===== config.mk =====
export PLATFORM = asap7
export DESIGN_NAME = bar_draw_scheduler
export DESIGN_NICKNAME = d
export VERILOG_FILES = /design/src/rtl/bar_draw_scheduler.sv
export SDC_FILE = /design/constraint.sdc
export NUM_CORES = 1
export LEC_CHECK = 0
export ABC_CLOCK_PERIOD_IN_PS = 370
export BUFFER_PORTS_ARGS = -buffer_cell BUFx3_ASAP7_75t_R
export CORE_ASPECT_RATIO = 1.1
export CORE_MARGIN = 1
export CORE_UTILIZATION = 50
export CORNER = TC
export DETAILED_ROUTE_END_ITERATION = 10
export HOLD_SLACK_MARGIN = 6.0
export PLACE_DENSITY = 0.73
export SYNTH_ARGS = -nofsm -noshare
export SYNTH_HDL_FRONTEND = slang
export SYNTH_SLANG_ARGS = --single-unit

===== constraint.sdc =====
# times in ps, capacitances in fF
create_clock -name Clock -period 370 [get_ports Clock]
set_input_delay 18.5 -clock Clock [delete_from_list [all_inputs] [get_ports Clock]]
set_output_delay 18.5 -clock Clock [all_outputs]
set_load 3 [all_outputs]

===== src/rtl/bar_draw_scheduler.sv =====
// Round-robin scheduler that serialises horizontal bar-row draws from several animators onto one pixel-plot port.
// Optional build macro: GRADIENT_COLOUR_EN selects row-based colouring instead of per-bar colouring.
module bar_draw_scheduler #(
    parameter int NUM_BARS  = 4,
    parameter int BAR_WIDTH = 8,
    parameter int BAR_PITCH = 10,
    parameter int X_BASE    = 0,
    parameter int Y_TOP     = 21,
    parameter int Y_BOTTOM  = 73
) (
    input  logic                  Clock,
    input  logic                  Reset,
    input  logic [NUM_BARS-1:0]   req,
    input  logic [NUM_BARS-1:0]   erase,
    input  logic [7*NUM_BARS-1:0] y_in,
    input  logic                  plot_ready,
    output logic [NUM_BARS-1:0]   ack,
    output logic                  busy,
    output logic                  plot,
    output logic [7:0]            x_out,
    output logic [6:0]            y_out,
    output logic [2:0]            colour_out
);

    localparam int IDX_W = (NUM_BARS > 1) ? $clog2(NUM_BARS) : 1;
    localparam int COL_W = (BAR_WIDTH > 1) ? $clog2(BAR_WIDTH) : 1;

    typedef enum logic [1:0] {
        ST_IDLE = 2'd0,
        ST_DRAW = 2'd1,
        ST_ACK  = 2'd2
    } state_t;

    state_t             state_r;
    logic [IDX_W-1:0]   last_grant_r;
    logic [IDX_W-1:0]   idx_r;
    logic [COL_W-1:0]   col_r;

    logic               grant_found_s;
    logic [IDX_W-1:0]   grant_idx_s;
    logic [IDX_W-1:0]   cand_idx_s;
    int                 cand_v;
    logic [6:0]         y_raw_s;
    logic [6:0]         y_clamp_s;

`ifdef GRADIENT_COLOUR_EN
    function automatic logic [2:0] pixel_colour_f(input logic erase_v, input logic [6:0] y_v);
        logic [2:0] c;
        if (erase_v) begin
            c = 3'b000;
        end else if (y_v < 7'd38) begin
            c = 3'b100;
        end else if (y_v < 7'd56) begin
            c = 3'b110;
        end else begin
            c = 3'b010;
        end
        return c;
    endfunction
`else
    function automatic logic [2:0] pixel_colour_f(input logic erase_v, input logic [IDX_W-1:0] idx_v);
        logic [2:0] c;
        if (erase_v) begin
            c = 3'b000;
        end else begin
            c = 3'((int'(idx_v) % 7) + 1);
        end
        return c;
    endfunction
`endif

    // Round-robin search starting one past the last served bar.
    always_comb begin
        grant_found_s = 1'b0;
        grant_idx_s   = '0;
        cand_v        = 0;
        cand_idx_s    = '0;
        for (int k = 1; k <= NUM_BARS; k++) begin
            cand_v     = (int'(last_grant_r) + k) % NUM_BARS;
            cand_idx_s = IDX_W'(cand_v);
            if (!grant_found_s && req[cand_idx_s]) begin
                grant_found_s = 1'b1;
                grant_idx_s   = cand_idx_s;
            end else begin
                grant_found_s = grant_found_s;
            end
        end
    end

    // Row limit clamp of the granted bar's requested y.
    always_comb begin
        y_raw_s = y_in[int'(grant_idx_s)*7 +: 7];
        if (y_raw_s < 7'(Y_TOP)) begin
            y_clamp_s = 7'(Y_TOP);
        end else if (y_raw_s > 7'(Y_BOTTOM)) begin
            y_clamp_s = 7'(Y_BOTTOM);
        end else begin
            y_clamp_s = y_raw_s;
        end
    end

    // Scheduler FSM with all pixel and handshake outputs registered.
    always_ff @(posedge Clock) begin
        if (Reset) begin
            state_r      <= ST_IDLE;
            last_grant_r <= IDX_W'(NUM_BARS - 1);
            idx_r        <= '0;
            col_r        <= '0;
            plot         <= 1'b0;
            ack          <= '0;
            busy         <= 1'b0;
            x_out        <= 8'd0;
            y_out        <= 7'(Y_TOP);
            colour_out   <= 3'b000;
        end else begin
            case (state_r)
                ST_IDLE: begin
                    if (grant_found_s) begin
                        idx_r      <= grant_idx_s;
                        col_r      <= '0;
                        x_out      <= 8'(X_BASE + int'(grant_idx_s) * BAR_PITCH);
                        y_out      <= y_clamp_s;
`ifdef GRADIENT_COLOUR_EN
                        colour_out <= pixel_colour_f(erase[grant_idx_s], y_clamp_s);
`else
                        colour_out <= pixel_colour_f(erase[grant_idx_s], grant_idx_s);
`endif
                        plot       <= 1'b1;
                        busy       <= 1'b1;
                        state_r    <= ST_DRAW;
                    end else begin
                        state_r    <= ST_IDLE;
                    end
                end
                ST_DRAW: begin
                    // A pixel only counts once the downstream has taken it.
                    if (plot_ready) begin
                        if (col_r == COL_W'(BAR_WIDTH - 1)) begin
                            plot    <= 1'b0;
                            ack     <= NUM_BARS'(1'b1) << idx_r;
                            state_r <= ST_ACK;
                        end else begin
                            col_r   <= col_r + 1'b1;
                            x_out   <= x_out + 8'd1;
                        end
                    end else begin
                        state_r <= ST_DRAW;
                    end
                end
                ST_ACK: begin
                    ack          <= '0;
                    busy         <= 1'b0;
                    last_grant_r <= idx_r;
                    state_r      <= ST_IDLE;
                end
                default: begin
                    plot    <= 1'b0;
                    ack     <= '0;
                    busy    <= 1'b0;
                    state_r <= ST_IDLE;
                end
            endcase
        end
    end

endmodule


==> out/qor.yml, run 1 <==
finish:
  area_growth_from_synthesis_to_final_layout_pct: 26.7
  layout.cells.most_common: "BUFx3"
  fin_util_pct: 64.4
  antennaDiodeCount: 0
  layout-drive-gt1-share_pct: 45.6
  layout.filler_cells: 360
  mostFrequentLayoutCells: "69 x BUFx3, 35 x INVx1, 33 x DFFHQNx1"
  final_cell_area_um2: 38.6
  layout.cells.non_filler: 387
  design.final.nets: 365
yosys:
  basic_gate_share_of_the_synthesized_area_counting_and_or_nand_and_nor_cells_pct: 20.3
  synthDistinctLibCells: 28
  mappedNetlistNets: 296
  dominant_combinational_cell_family_by_area_after_synthesis: "compound AO/OA/AOI/OAI gates"
  netlist.top_cell.by_area: "DFFHQNx1"
  netlist_top_cells_area: "DFFHQNx1 32%, AO21x1 8.3%, OA21x2 8.0%"
  share_of_synthesized_area_occupied_by_flip_flops_and_latches_pct: 31.6
  synth_area_per_cell_um2: 0.119
  synth_cells: 257
  netlist.area_leader.share_pct: 31.6
  synth-seq-cells: 33
  synth_compound_gate_area_share_pct: 38.7
  adder_cell_share_of_the_synthesized_area_pct: 0
  post_synth_design_cell_area_um2: 30.5
  yosys.area_share.xor_xnor_pct: 0.526
  ys_warn_count: 1
place:
  dpl.cell_count: 371
  dp_hpwl_um: 506
  port_buffers: 62
  place.gp.congestion: 0.549
  detailed_place.area_um2: 37.1
route:
  detail_route.wirelength.m2_um: 233
  m4RoutedLength_um: 68
  via_per_inst: 6.39
  detailedRoute.firstIterationViolations: 114
  route.detailed.drc: 0
  m3_wirelength_um: 309
  routed_wire_per_std_cell_um: 1.63
  num_vias: 2472
  final_antenna_net_count: 0
  wl_um: 631
  detailedRoute.firstPassIterationCount: 4
die:
  die_boundary_width_um: 9.44
  initial_core_util_pct: 50.9
  num_rows: 30
  placeableCoreArea_um2: 59.9
  die-height_um: 10.2
  fp.dieArea_um2: 96.2
  boundaryPins: 63
timing:
  worst_slew_margin_rel_pct: 66.4
  period_minus_slack_ps: 353
  setup_repair_after_global_routing_missed_its_margin: "no"
  hold-worst-slack_ps: 8.36
  period_share_pct: 95.4
  setup_viol_count_final: 0
  max_clk_rate_ghz: 2.83
  final-hold-violation-count: 0
  worstMarginPinSlew_ps: 108
  skew_ps: 4.80
  slew_violations: 0
worst_setup_path:
  worstPathMaxFanout: 14
  timing.critical_path.from_type: "flip-flop"
  rr_startpoint: "last_grant_r[1]"
  setup.worst_path.end_class: "flip-flop"
  critical_path.startpoint: "last_grant_r[1]"
  timing.critical_path.arrival_ps: 402
  path_class: "flip-flop to flip-flop"
  critical_path_required_ps: 419
  rr_worst_depth: 9
hold_path:
  hp-class: "input pin to flip-flop"
  min_from: "erase[0]"
  hold_path_depth: 4
cts:
  worst_skew_pair.late_latency_ps: 52
  number_of_instances_resized_during_post_cts_repair: 0
  cts_num_sinks: 33
  cts_root_buf: "BUFx2"
  ctsHtreeMaxLevel: 2
  clock_slew_seen_by_the_registers_of_the_worst_setup_and_hold_paths_ps: 31
  cts_made_buffers: 5
  tritoncts_clock_tree: "built"
  cts.path.max_buffers: 2
grt:
  first_global_vias: 2402
  grt_util_all_layers_pct: 8.36
  grt_pass1_wl_um: 1040
  grt_start_max_net_pins: 17
  globalRoute.totalOverflow: 0
job:
  timing.max_cap.violations: 0
status:
  outcome: "finished, final reports clean"
power:
  max_ir_drop_vdd_mv: 1.52
  p_per_area_nw_per_um2: 7070
  total_leakage_power_uw: 0.0357
-- metrics by stage --
stage / TNS [ps] / power (uW) / setup WS (ps)
floorplan: 0 / 182 / 26.6
global placement: -0.351 / 204 / -0.351
detailed placement: -18.6 / 205 / -6.56
CTS: 0 / 273 / 9.78
global route: 0 / 281 / 3.65
finish: 0 / 273 / 17.1
-- synth_stat cells --
master and instances:
NOR3x1 2, AND2x2 13, AOI21x1 8, OR2x2 5, AND3x1 8, AO32x1 3
OR3x1 14, BUFx3 1, XNOR2x2 1, NOR2x1 8, AO221x1 9, OA31x2 1
NAND2x1 9, OA21x2 24, OAI21x1 9, OA211x2 18, AO211x2 1, OA22x2 1
AOI22x1 2, DFFHQNx1 33, AOI211x1 1, BUFx2 13, AND4x1 4, AO21x1 29
BUFx6f 1, INVx1 35, NAND3x1 1, OR4x1 3
-- area by class of cell --
type / instances / area, um^2 / share of cell area, %
Tap cell: 60 / 1.75 / 4.53
Inverter: 35 / 1.53 / 3.97
Multi-Input combinational cell: 174 / 18.1 / 47.0
Sequential cell: 33 / 9.62 / 24.9
Clock buffer: 8 / 0.802 / 2.08
Timing Repair Buffer: 77 / 6.77 / 17.5
-- path summary, 6_finish.rpt --
check	to	slack (ps)
setup / recovery	y_out[1]	17
hold / removal	colour_out[0]	8
setup reg to reg	y_out[1]	17
hold reg to reg	y_out[2]	52
-- sequential cells by signal (all words and copies together) (netlist names), 2 cells and up --
| register | cells |
|---|---|
| last_grant_r | 2 |
| y_out | 7 |
| idx_r | 2 |
| ack | 4 |
| state_r | 2 |
| colour_out | 3 |
| x_out | 8 |
| col_r | 3 |
-- power breakdown --
part	switching (uW)	total [uW]	internal [uW]
clock network	36.3	71.1	34.8
logic	41.4	84.1	42.7
registers	4.18	118	114
total	81.9	273	191
-- cells by family after synthesis --
family | after synthesis
buffers and inverters | 50
AND/OR/NAND/NOR | 67
AO/OA/AOI/OAI | 106
XOR/XNOR | 1
flip-flops | 33
-- repair_timing --
action	in CTS	in global routing
endpoints found under the hold margin	14	0
setup buffers	1	1
endpoints found under the setup margin	4	4
hold buffers	6	0
pin swaps	1	1
gates cloned	0	0
-- critical path: stages (launching register included) --
cell      delay [ps]
DFFHQNx1          73
INVx1             29
AND3x1            28
BUFx3             29
OA211x2           35
AO21x1            23
OA21x2            31
OA211x2           41
OA21x2            29
AO32x1            32
-- routing by layer --
| layer | GRT usage (%) | part of all wire (%) |
|---|---|---|
| M7 | 0 | 0 |
| M6 | 0 | 0 |
| M5 | 2.45 | 3.0 |
| M4 | 4.22 | 11 |
| M3 | 17.2 | 49 |
| M2 | 16.8 | 37 |
Power figures use the tool's default switching activity.
==> run 2: changes to the inputs <==
--- a/config.mk
+++ b/config.mk
@@ -5,7 +5,7 @@
 export SDC_FILE = /design/constraint.sdc
 export NUM_CORES = 1
 export LEC_CHECK = 0
-export ABC_CLOCK_PERIOD_IN_PS = 370
+export ABC_CLOCK_PERIOD_IN_PS = 360
 export BUFFER_PORTS_ARGS = -buffer_cell BUFx3_ASAP7_75t_R
 export CORE_ASPECT_RATIO = 1.1
 export CORE_MARGIN = 1
==> constraint.sdc (replaced) <==
# times in ps, capacitances in fF
create_clock -name Clock -period 360 [get_ports Clock]
set_input_delay 18 -clock Clock [delete_from_list [all_inputs] [get_ports Clock]]
set_output_delay 18 -clock Clock [all_outputs]
set_load 3 [all_outputs]
==> run 2 against run 1 <==
Sequential share of layout area about the same; combinational power up 2.7%; core utilization about the same; worst setup slack worse by 0.67 ps; critical path depth down 1; clock skew up 1.3 ps; wire length up 3.3%; maximum frequency up 2.7%; via count up 2.1%; die area unchanged; critical path type unchanged; critical endpoint unchanged; largest cell class unchanged; largest power group unchanged.
==> out/qor.yml, run 2 (same netlist as run 1, synthesis figures left out) <==
power:
  pwr-share-seq_pct: 42.5  # was 43.1%
  p_per_area_nw_per_um2: 7390  # was 7070 nW/um^2
  power_report.internal_total_uw: 201  # was 191 uW
  power.switching_uw: 84.6  # was 81.9 uW
  total_leakage_power_uw: 0.0356  # was 0.0357 uW
  power.clock.fraction_pct: 27.2  # was 26.0%
  power_switching_share_pct: 29.7  # was 30.0%
  max_ir_drop_vdd_mv: 2.21  # was 1.52 mV
  power_frac_comb_pct: 30.3  # was 30.8%
worst_setup_path:
  critical-path-top-delay-family: "compound AO/OA/AOI/OAI gates"  # unchanged
  timing.critical_path.from_type: "flip-flop"  # unchanged
  critPathBufInv: 0  # was 2
  setup.worst_path.end: "y_out[1]"  # unchanged
  critical_path.startpoint: "last_grant_r[0]"  # was last_grant_r[1]
  rr_startpoint: "last_grant_r[0]"  # was last_grant_r[1]
  setup.worst_path.end_class: "flip-flop"  # unchanged
  worstPathMaxFanout: 15  # was 14
  crit_chain: "AND2x2, OA31x2, OA211x2, AO221x1, OA21x2, OA211x2, OA21x2, AO32x1"  # was INVx1, AND3x1, BUFx3, OA211x2, AO21x1, OA21x2, OA211x2, OA21x2, AO32x1
  timing.critical_path.arrival_ps: 391  # was 402 ps
  critical_path.reg2reg.endpoint: "y_out[1]"  # unchanged
  critical_path_depth: 8  # was 9
  rr_worst_depth: 8  # was 9
  cp_slowest_stage_delay_ps: 68  # was 73 ps
  reg2reg_setup_slack_ps: 16  # was 17 ps
  crit_slowest_cell: "DFFHQNx1"  # unchanged
  critical_path_required_ps: 408  # was 419 ps
  path_class: "flip-flop to flip-flop"  # unchanged
die:
  num_rows: 30  # unchanged
  die_boundary_width_um: 9.44  # unchanged
  placeableCoreArea_um2: 59.9  # unchanged
  boundaryPins: 63  # unchanged
  fp.dieArea_um2: 96.2  # unchanged
  initial_core_util_pct: 50.9  # unchanged
  die-height_um: 10.2  # unchanged
finish:
  area_growth_from_synthesis_to_final_layout_pct: 26.6  # was 26.7%
  antennaDiodeCount: 0  # unchanged
  largest_reg_flops: 8  # unchanged
  most_flop_heavy_register: "x_out"  # unchanged
  layout.cells.most_common: "BUFx3"  # unchanged
  layout-drive-gt1-share_pct: 45.6  # unchanged
  design.final.nets: 365  # unchanged
  layout.cells.non_filler: 387  # unchanged
  largest_registers: "x_out (8), y_out (7), ack (4)"  # unchanged
  mostFrequentLayoutCells: "69 x BUFx3, 35 x INVx1, 33 x DFFHQNx1"  # unchanged
cts:
  ctsHtreeMaxLevel: 2  # unchanged
  cts_num_sinks: 33  # unchanged
  cts_made_buffers: 5  # unchanged
  clock_slew_seen_by_the_registers_of_the_worst_setup_and_hold_paths_ps: 31  # about the same
  number_of_instances_resized_during_post_cts_repair: 0  # unchanged
  cts.path.max_buffers: 2  # unchanged
  tritoncts_clock_tree: "built"  # unchanged
  cts_root_buf: "BUFx2"  # unchanged
  worst_skew_pair.late_latency_ps: 53  # was 52 ps
timing:
  final-hold-violation-count: 0  # unchanged
  slew_violations: 0  # unchanged
  max_clk_rate_ghz: 2.91  # was 2.83 GHz
  worst_slew_margin_rel_pct: 66.1  # was 66.4%
  setup_repair_after_global_routing_missed_its_margin: "no"  # unchanged
  skew_ps: 6.14  # was 4.80 ps
  hold-worst-slack_ps: 9.34  # was 8.36 ps
  finalWorstSetupSlack_ps: 16.4  # was 17.1 ps
  setup_viol_count_final: 0  # unchanged
  period_share_pct: 95.4  # about the same
  worstMarginPinSlew_ps: 109  # was 108 ps
  setup_total_negative_slack_ps: 0  # unchanged
  period_minus_slack_ps: 344  # was 353 ps
route:
  wl_um: 652  # was 631 um
  detailedRoute.firstPassIterationCount: 2  # was 4
  num_vias: 2523  # was 2472
  route.detailed.drc: 0  # unchanged
  detailedRoute.firstIterationViolations: 25  # was 114
  via_per_inst: 6.52  # was 6.39
  routed_wire_per_std_cell_um: 1.68  # was 1.63 um
  final_antenna_net_count: 0  # unchanged
place:
  place.gp.congestion: 0.536  # was 0.549
  dpl.cell_count: 371  # unchanged
  post_place_setup_slack_ps: 3.05  # was -6.56 ps
  port_buffers: 62  # unchanged
  dp_hpwl_um: 522  # was 506 um
grt:
  first_global_vias: 2395  # was 2402
  grt_start_max_net_pins: 17  # unchanged
  globalRoute.totalOverflow: 0  # unchanged
  grt_pass1_wl_um: 1060  # was 1040 um
  grt_util_all_layers_pct: 8.59  # was 8.36%
status:
  outcome: "finished, final reports clean"  # unchanged
job:
  timing.max_cap.violations: 0  # unchanged
hold_path:
  hp-class: "input pin to flip-flop"  # unchanged
run 2: changes by cell type in the layout (fill, tap and decap cells not counted):
| cell | before | now |
|---|---|---|
| BUFx4f | 2 | 0 |
| BUFx2 | 11 | 13 |
| BUFx10 | 1 | 2 |
| BUFx6f | 2 | 1 |
run 2: layer usage:
metal,global-route usage (%),routed length (um)
M7,0,0
M6,0,0
M5,3.04,25
M4,4.65,81
M3,17.9,319
M2,16.3,226
run 2: metrics by stage:
step,utilization [%],instance area [um^2],total power [uW]
6_report,64.4,38.6,285
5_1_grt,64.4,38.6,293
4_1_cts,64.3,38.5,286
3_5_place_dp,61.9,37.1,211
3_3_place_gp,61.9,37.1,210
2_1_floorplan,-,30.5,187
run 2: worst min-delay path by stage:
stage | startpoint | to | slack, ps | cells past startpoint
final | erase[0] | colour_out[0] | 9 | 4
after global routing | erase[0] | colour_out[0] | 6 | 4
after CTS | erase[1] | colour_out[1] | 7 | 4
after detailed placement | plot_ready | state_r[1] | 41 | 2
after global placement | plot_ready | state_r[1] | 41 | 2
after floorplan | plot_ready | state_r[1] | 20 | 1
run 2: power groups by stage:
stage	clock [uW]	combinational, uW	sequential (uW)
6_report	77.5	86.4	121
3_5_place_dp	0	84.8	126
5_1_grt	81.2	90.3	122
4_1_cts	77.8	86.6	121
3_3_place_gp	0	84.3	126
2_1_floorplan	0	62.4	125
run 2: worst min-delay path, cell delays in order:
cell and delay [ps]:
BUFx3 12, NAND2x1 7, OA21x2 15, AO32x1 24
run 2: layout make-up:
class	instances	area, um^2
sequential	33	9.62
multi-input combinational	174	18.1
tap	60	1.75
fill	355	21.3
clock buffer	8	0.846
inverter	35	1.53
timing repair buffer	77	6.69
run 2: timing repair:
item                                    4_1_cts  5_1_grt
endpoints found under the hold margin        15        1
setup buffers                                 1        0
hold buffers                                  6        1
endpoints found under the setup margin        1        0
==> run 3: changes to the inputs <==
--- a/config.mk
+++ b/config.mk
@@ -9,11 +9,11 @@
 export BUFFER_PORTS_ARGS = -buffer_cell BUFx3_ASAP7_75t_R
 export CORE_ASPECT_RATIO = 1.1
 export CORE_MARGIN = 1
-export CORE_UTILIZATION = 50
+export CORE_UTILIZATION = 54
 export CORNER = TC
 export DETAILED_ROUTE_END_ITERATION = 10
 export HOLD_SLACK_MARGIN = 6.0
-export PLACE_DENSITY = 0.73
+export PLACE_DENSITY = 0.78
 export SYNTH_ARGS = -nofsm -noshare
 export SYNTH_HDL_FRONTEND = slang
 export SYNTH_SLANG_ARGS = --single-unit
==> run 3 against run 2 <==
Critical path depth up 1; register-to-register slack worse by 6 ps; clock-buffer cell count stayed put; sequential power about the same; sequential share of layout area down 0.31 points; cell count down 0.52%; first-iteration DRC count rose to 2.9 times the previous value; global-route usage is essentially flat; worst hold slack got worse by 0.75 ps; sequential cell count stayed put; largest cell class unchanged; largest power group unchanged.
==> out/qor.yml, run 3 (same netlist as run 1, synthesis figures left out) <==
die:
  initial_core_util_pct: 56.5  # was 50.9%
  placeableCoreArea_um2: 53.9  # was 59.9 um^2
  boundaryPins: 63  # unchanged
  die-height_um: 9.88  # was 10.2 um
  fp.dieArea_um2: 90.5  # was 96.2 um^2
  die_boundary_width_um: 9.16  # was 9.44 um
  num_rows: 28  # was 30
worst_setup_path:
  path_class: "flip-flop to flip-flop"  # unchanged
  critical_path_required_ps: 409  # was 408 ps
  worstPathMaxFanout: 14  # was 15
  crit_slowest_cell: "DFFHQNx1"  # unchanged
  crit_chain: "INVx1, AND3x1, BUFx3, OA211x2, AO221x1, OA21x2, OA211x2, OA21x2, AO32x1"  # was AND2x2, OA31x2, OA211x2, AO221x1, OA21x2, OA211x2, OA21x2, AO32x1
  rr_worst_depth: 9  # was 8
  setup.worst_path.end_class: "flip-flop"  # unchanged
  timing.critical_path.from_type: "flip-flop"  # unchanged
  critical_path.startpoint: "last_grant_r[1]"  # was last_grant_r[0]
  critical_path.reg2reg.endpoint: "y_out[1]"  # unchanged
  cp_slowest_stage_delay_ps: 71  # was 68 ps
  rr_startpoint: "last_grant_r[1]"  # was last_grant_r[0]
  timing.critical_path.arrival_ps: 399  # was 391 ps
  reg2reg_setup_slack_ps: 10  # was 16 ps
route:
  num_vias: 2591  # was 2523
  detailedRoute.firstPassIterationCount: 3  # was 2
  routed_wire_per_std_cell_um: 1.64  # was 1.68 um
  m4RoutedLength_um: 69  # was 81 um
  via_per_inst: 6.73  # was 6.52
  wl_um: 633  # was 652 um
  final_antenna_net_count: 0  # unchanged
  m3_wirelength_um: 289  # was 319 um
  route.detailed.drc: 0  # unchanged
  detailedRoute.firstIterationViolations: 73  # was 25
  detail_route.wirelength.m2_um: 244  # was 226 um
power:
  max_ir_drop_vdd_mv: 2.10  # was 2.21 mV
  total_leakage_power_uw: 0.0367  # was 0.0356 uW
  totalPowerFinal_uw: 312  # was 285 uW
  p_per_area_nw_per_um2: 7990  # was 7390 nW/um^2
finish:
  most_flop_heavy_register: "x_out"  # unchanged
  antennaDiodeCount: 0  # unchanged
  largest_registers: "x_out (8), y_out (7), ack (4)"  # unchanged
  seq_area_um2: 9.62  # unchanged
  layout.cells.most_common: "BUFx3"  # unchanged
  multi_input_area_um2: 18.1  # unchanged
  largest_reg_flops: 8  # unchanged
  layout-drive-gt1-share_pct: 45.9  # was 45.6%
  area_growth_from_synthesis_to_final_layout_pct: 28.2  # was 26.6%
  layout.filler_cells: 320  # was 355
  layout.cells.non_filler: 385  # was 387
  design.final.nets: 367  # was 365
  mostFrequentLayoutCells: "70 x BUFx3, 35 x INVx1, 33 x DFFHQNx1"  # was 69 x BUFx3, 35 x INVx1, 33 x DFFHQNx1
  final_cell_area_um2: 39.1  # was 38.6 um^2
hold_path:
  hp-class: "input pin to flip-flop"  # unchanged
  worst_hold_path.endpoint: "colour_out[0]"  # unchanged
  min_from: "erase[0]"  # unchanged
  hold_path_depth: 4  # unchanged
cts:
  number_of_instances_resized_during_post_cts_repair: 0  # unchanged
  cts_made_buffers: 5  # unchanged
  clock_slew_seen_by_the_registers_of_the_worst_setup_and_hold_paths_ps: 33  # was 31 ps
  worst_skew_pair.late_latency_ps: 53  # about the same
  cts_num_sinks: 33  # unchanged
  tritoncts_clock_tree: "built"  # unchanged
  cts_root_buf: "BUFx2"  # unchanged
  ctsHtreeMaxLevel: 2  # unchanged
  cts.path.max_buffers: 2  # unchanged
timing:
  setup_repair_after_global_routing_missed_its_margin: "no"  # unchanged
  worst_slew_margin_rel_pct: 68.2  # was 66.1%
  setup_viol_count_final: 0  # unchanged
  worstMarginPinSlew_ps: 102  # was 109 ps
  final-hold-violation-count: 0  # unchanged
  max_clk_rate_ghz: 2.86  # was 2.91 GHz
  finalWorstSetupSlack_ps: 10.3  # was 16.4 ps
  slew_violations: 0  # unchanged
  skew_ps: 5.63  # was 6.14 ps
  hold-worst-slack_ps: 8.59  # was 9.34 ps
  period_share_pct: 97.1  # was 95.4%
  period_minus_slack_ps: 350  # was 344 ps
place:
  dpl.cell_count: 367  # was 371
  dp_hpwl_um: 493  # was 522 um
  port_buffers: 62  # unchanged
  post_place_setup_slack_ps: -15.8  # was 3.05 ps
  place.gp.congestion: 0.531  # was 0.536
  detailed_place.area_um2: 37.0  # was 37.1 um^2
grt:
  grt_start_max_net_pins: 17  # unchanged
  grt_pass1_wl_um: 1040  # was 1060 um
  first_global_vias: 2411  # was 2395
  grt_util_all_layers_pct: 8.56  # was 8.59%
  globalRoute.totalOverflow: 0  # unchanged
status:
  outcome: "finished, final reports clean"  # unchanged
job:
  timing.max_cap.violations: 0  # unchanged
-- run 3: changes by cell type in the layout (fill, tap and decap cells not counted), sizes merged --
cell,change
BUF,+2
-- run 3: metal layers --
layer	global-route usage, %	vias to the layer above	part of all wire [%]
M7	0	-	0
M6	0	0	0
M5	3.43	0	4.6
M4	4.15	36	11
M3	15.9	158	46
M2	18.4	1342	39
M1	-	1055	-
-- run 3: timing repair --
item,CTS,global route
setup buffers,1,2
endpoints found under the setup margin,4,4
hold endpoints to repair,16,0
pin swaps,1,1
hold buffers,7,0
-- run 3: how the worst max path moves through the flow --
stage                    end  slack, ps  cells past startpoint
CTS                 y_out[1]        0.4                      9
global route        y_out[0]          2                      9
global placement    y_out[0]        -10                      8
detailed placement  y_out[0]        -16                      8
finish              y_out[1]         10                      9
floorplan           y_out[3]         17                      9
-- run 3: critical path, delay by kind of cell, from the launching register on --
kind,cells,cell delay [ps]
AOI/OAI and AO/OA,6,190
DFF,1,71
buffers and inverters,2,56
and+or+nand+nor,1,27
-- run 3: final cells by class --
cell class	instances	share of cell area, %
clock buffer	8	3.10
timing repair buffer	79	17.7
multi-input combinational	174	46.4
tap	56	4.18
inverter	35	3.92
sequential	33	24.6
-- run 3: power breakdown --
| part | internal (uW) | total (uW) | switching, uW |
|---|---|---|---|
| combinational | 44.0 | 86.8 | 42.8 |
| clock | 64.8 | 104 | 39.4 |
| sequential | 117 | 121 | 4.36 |
| total | 226 | 312 | 86.5 |
-- run 3: metrics by stage --
step	utilization, %	TNS, ps
final	72.5	0
after global routing	72.5	0
after CTS	72.1	0
after detailed placement	68.6	-56.6
after global placement	68.6	-33.1
after floorplan	-	0
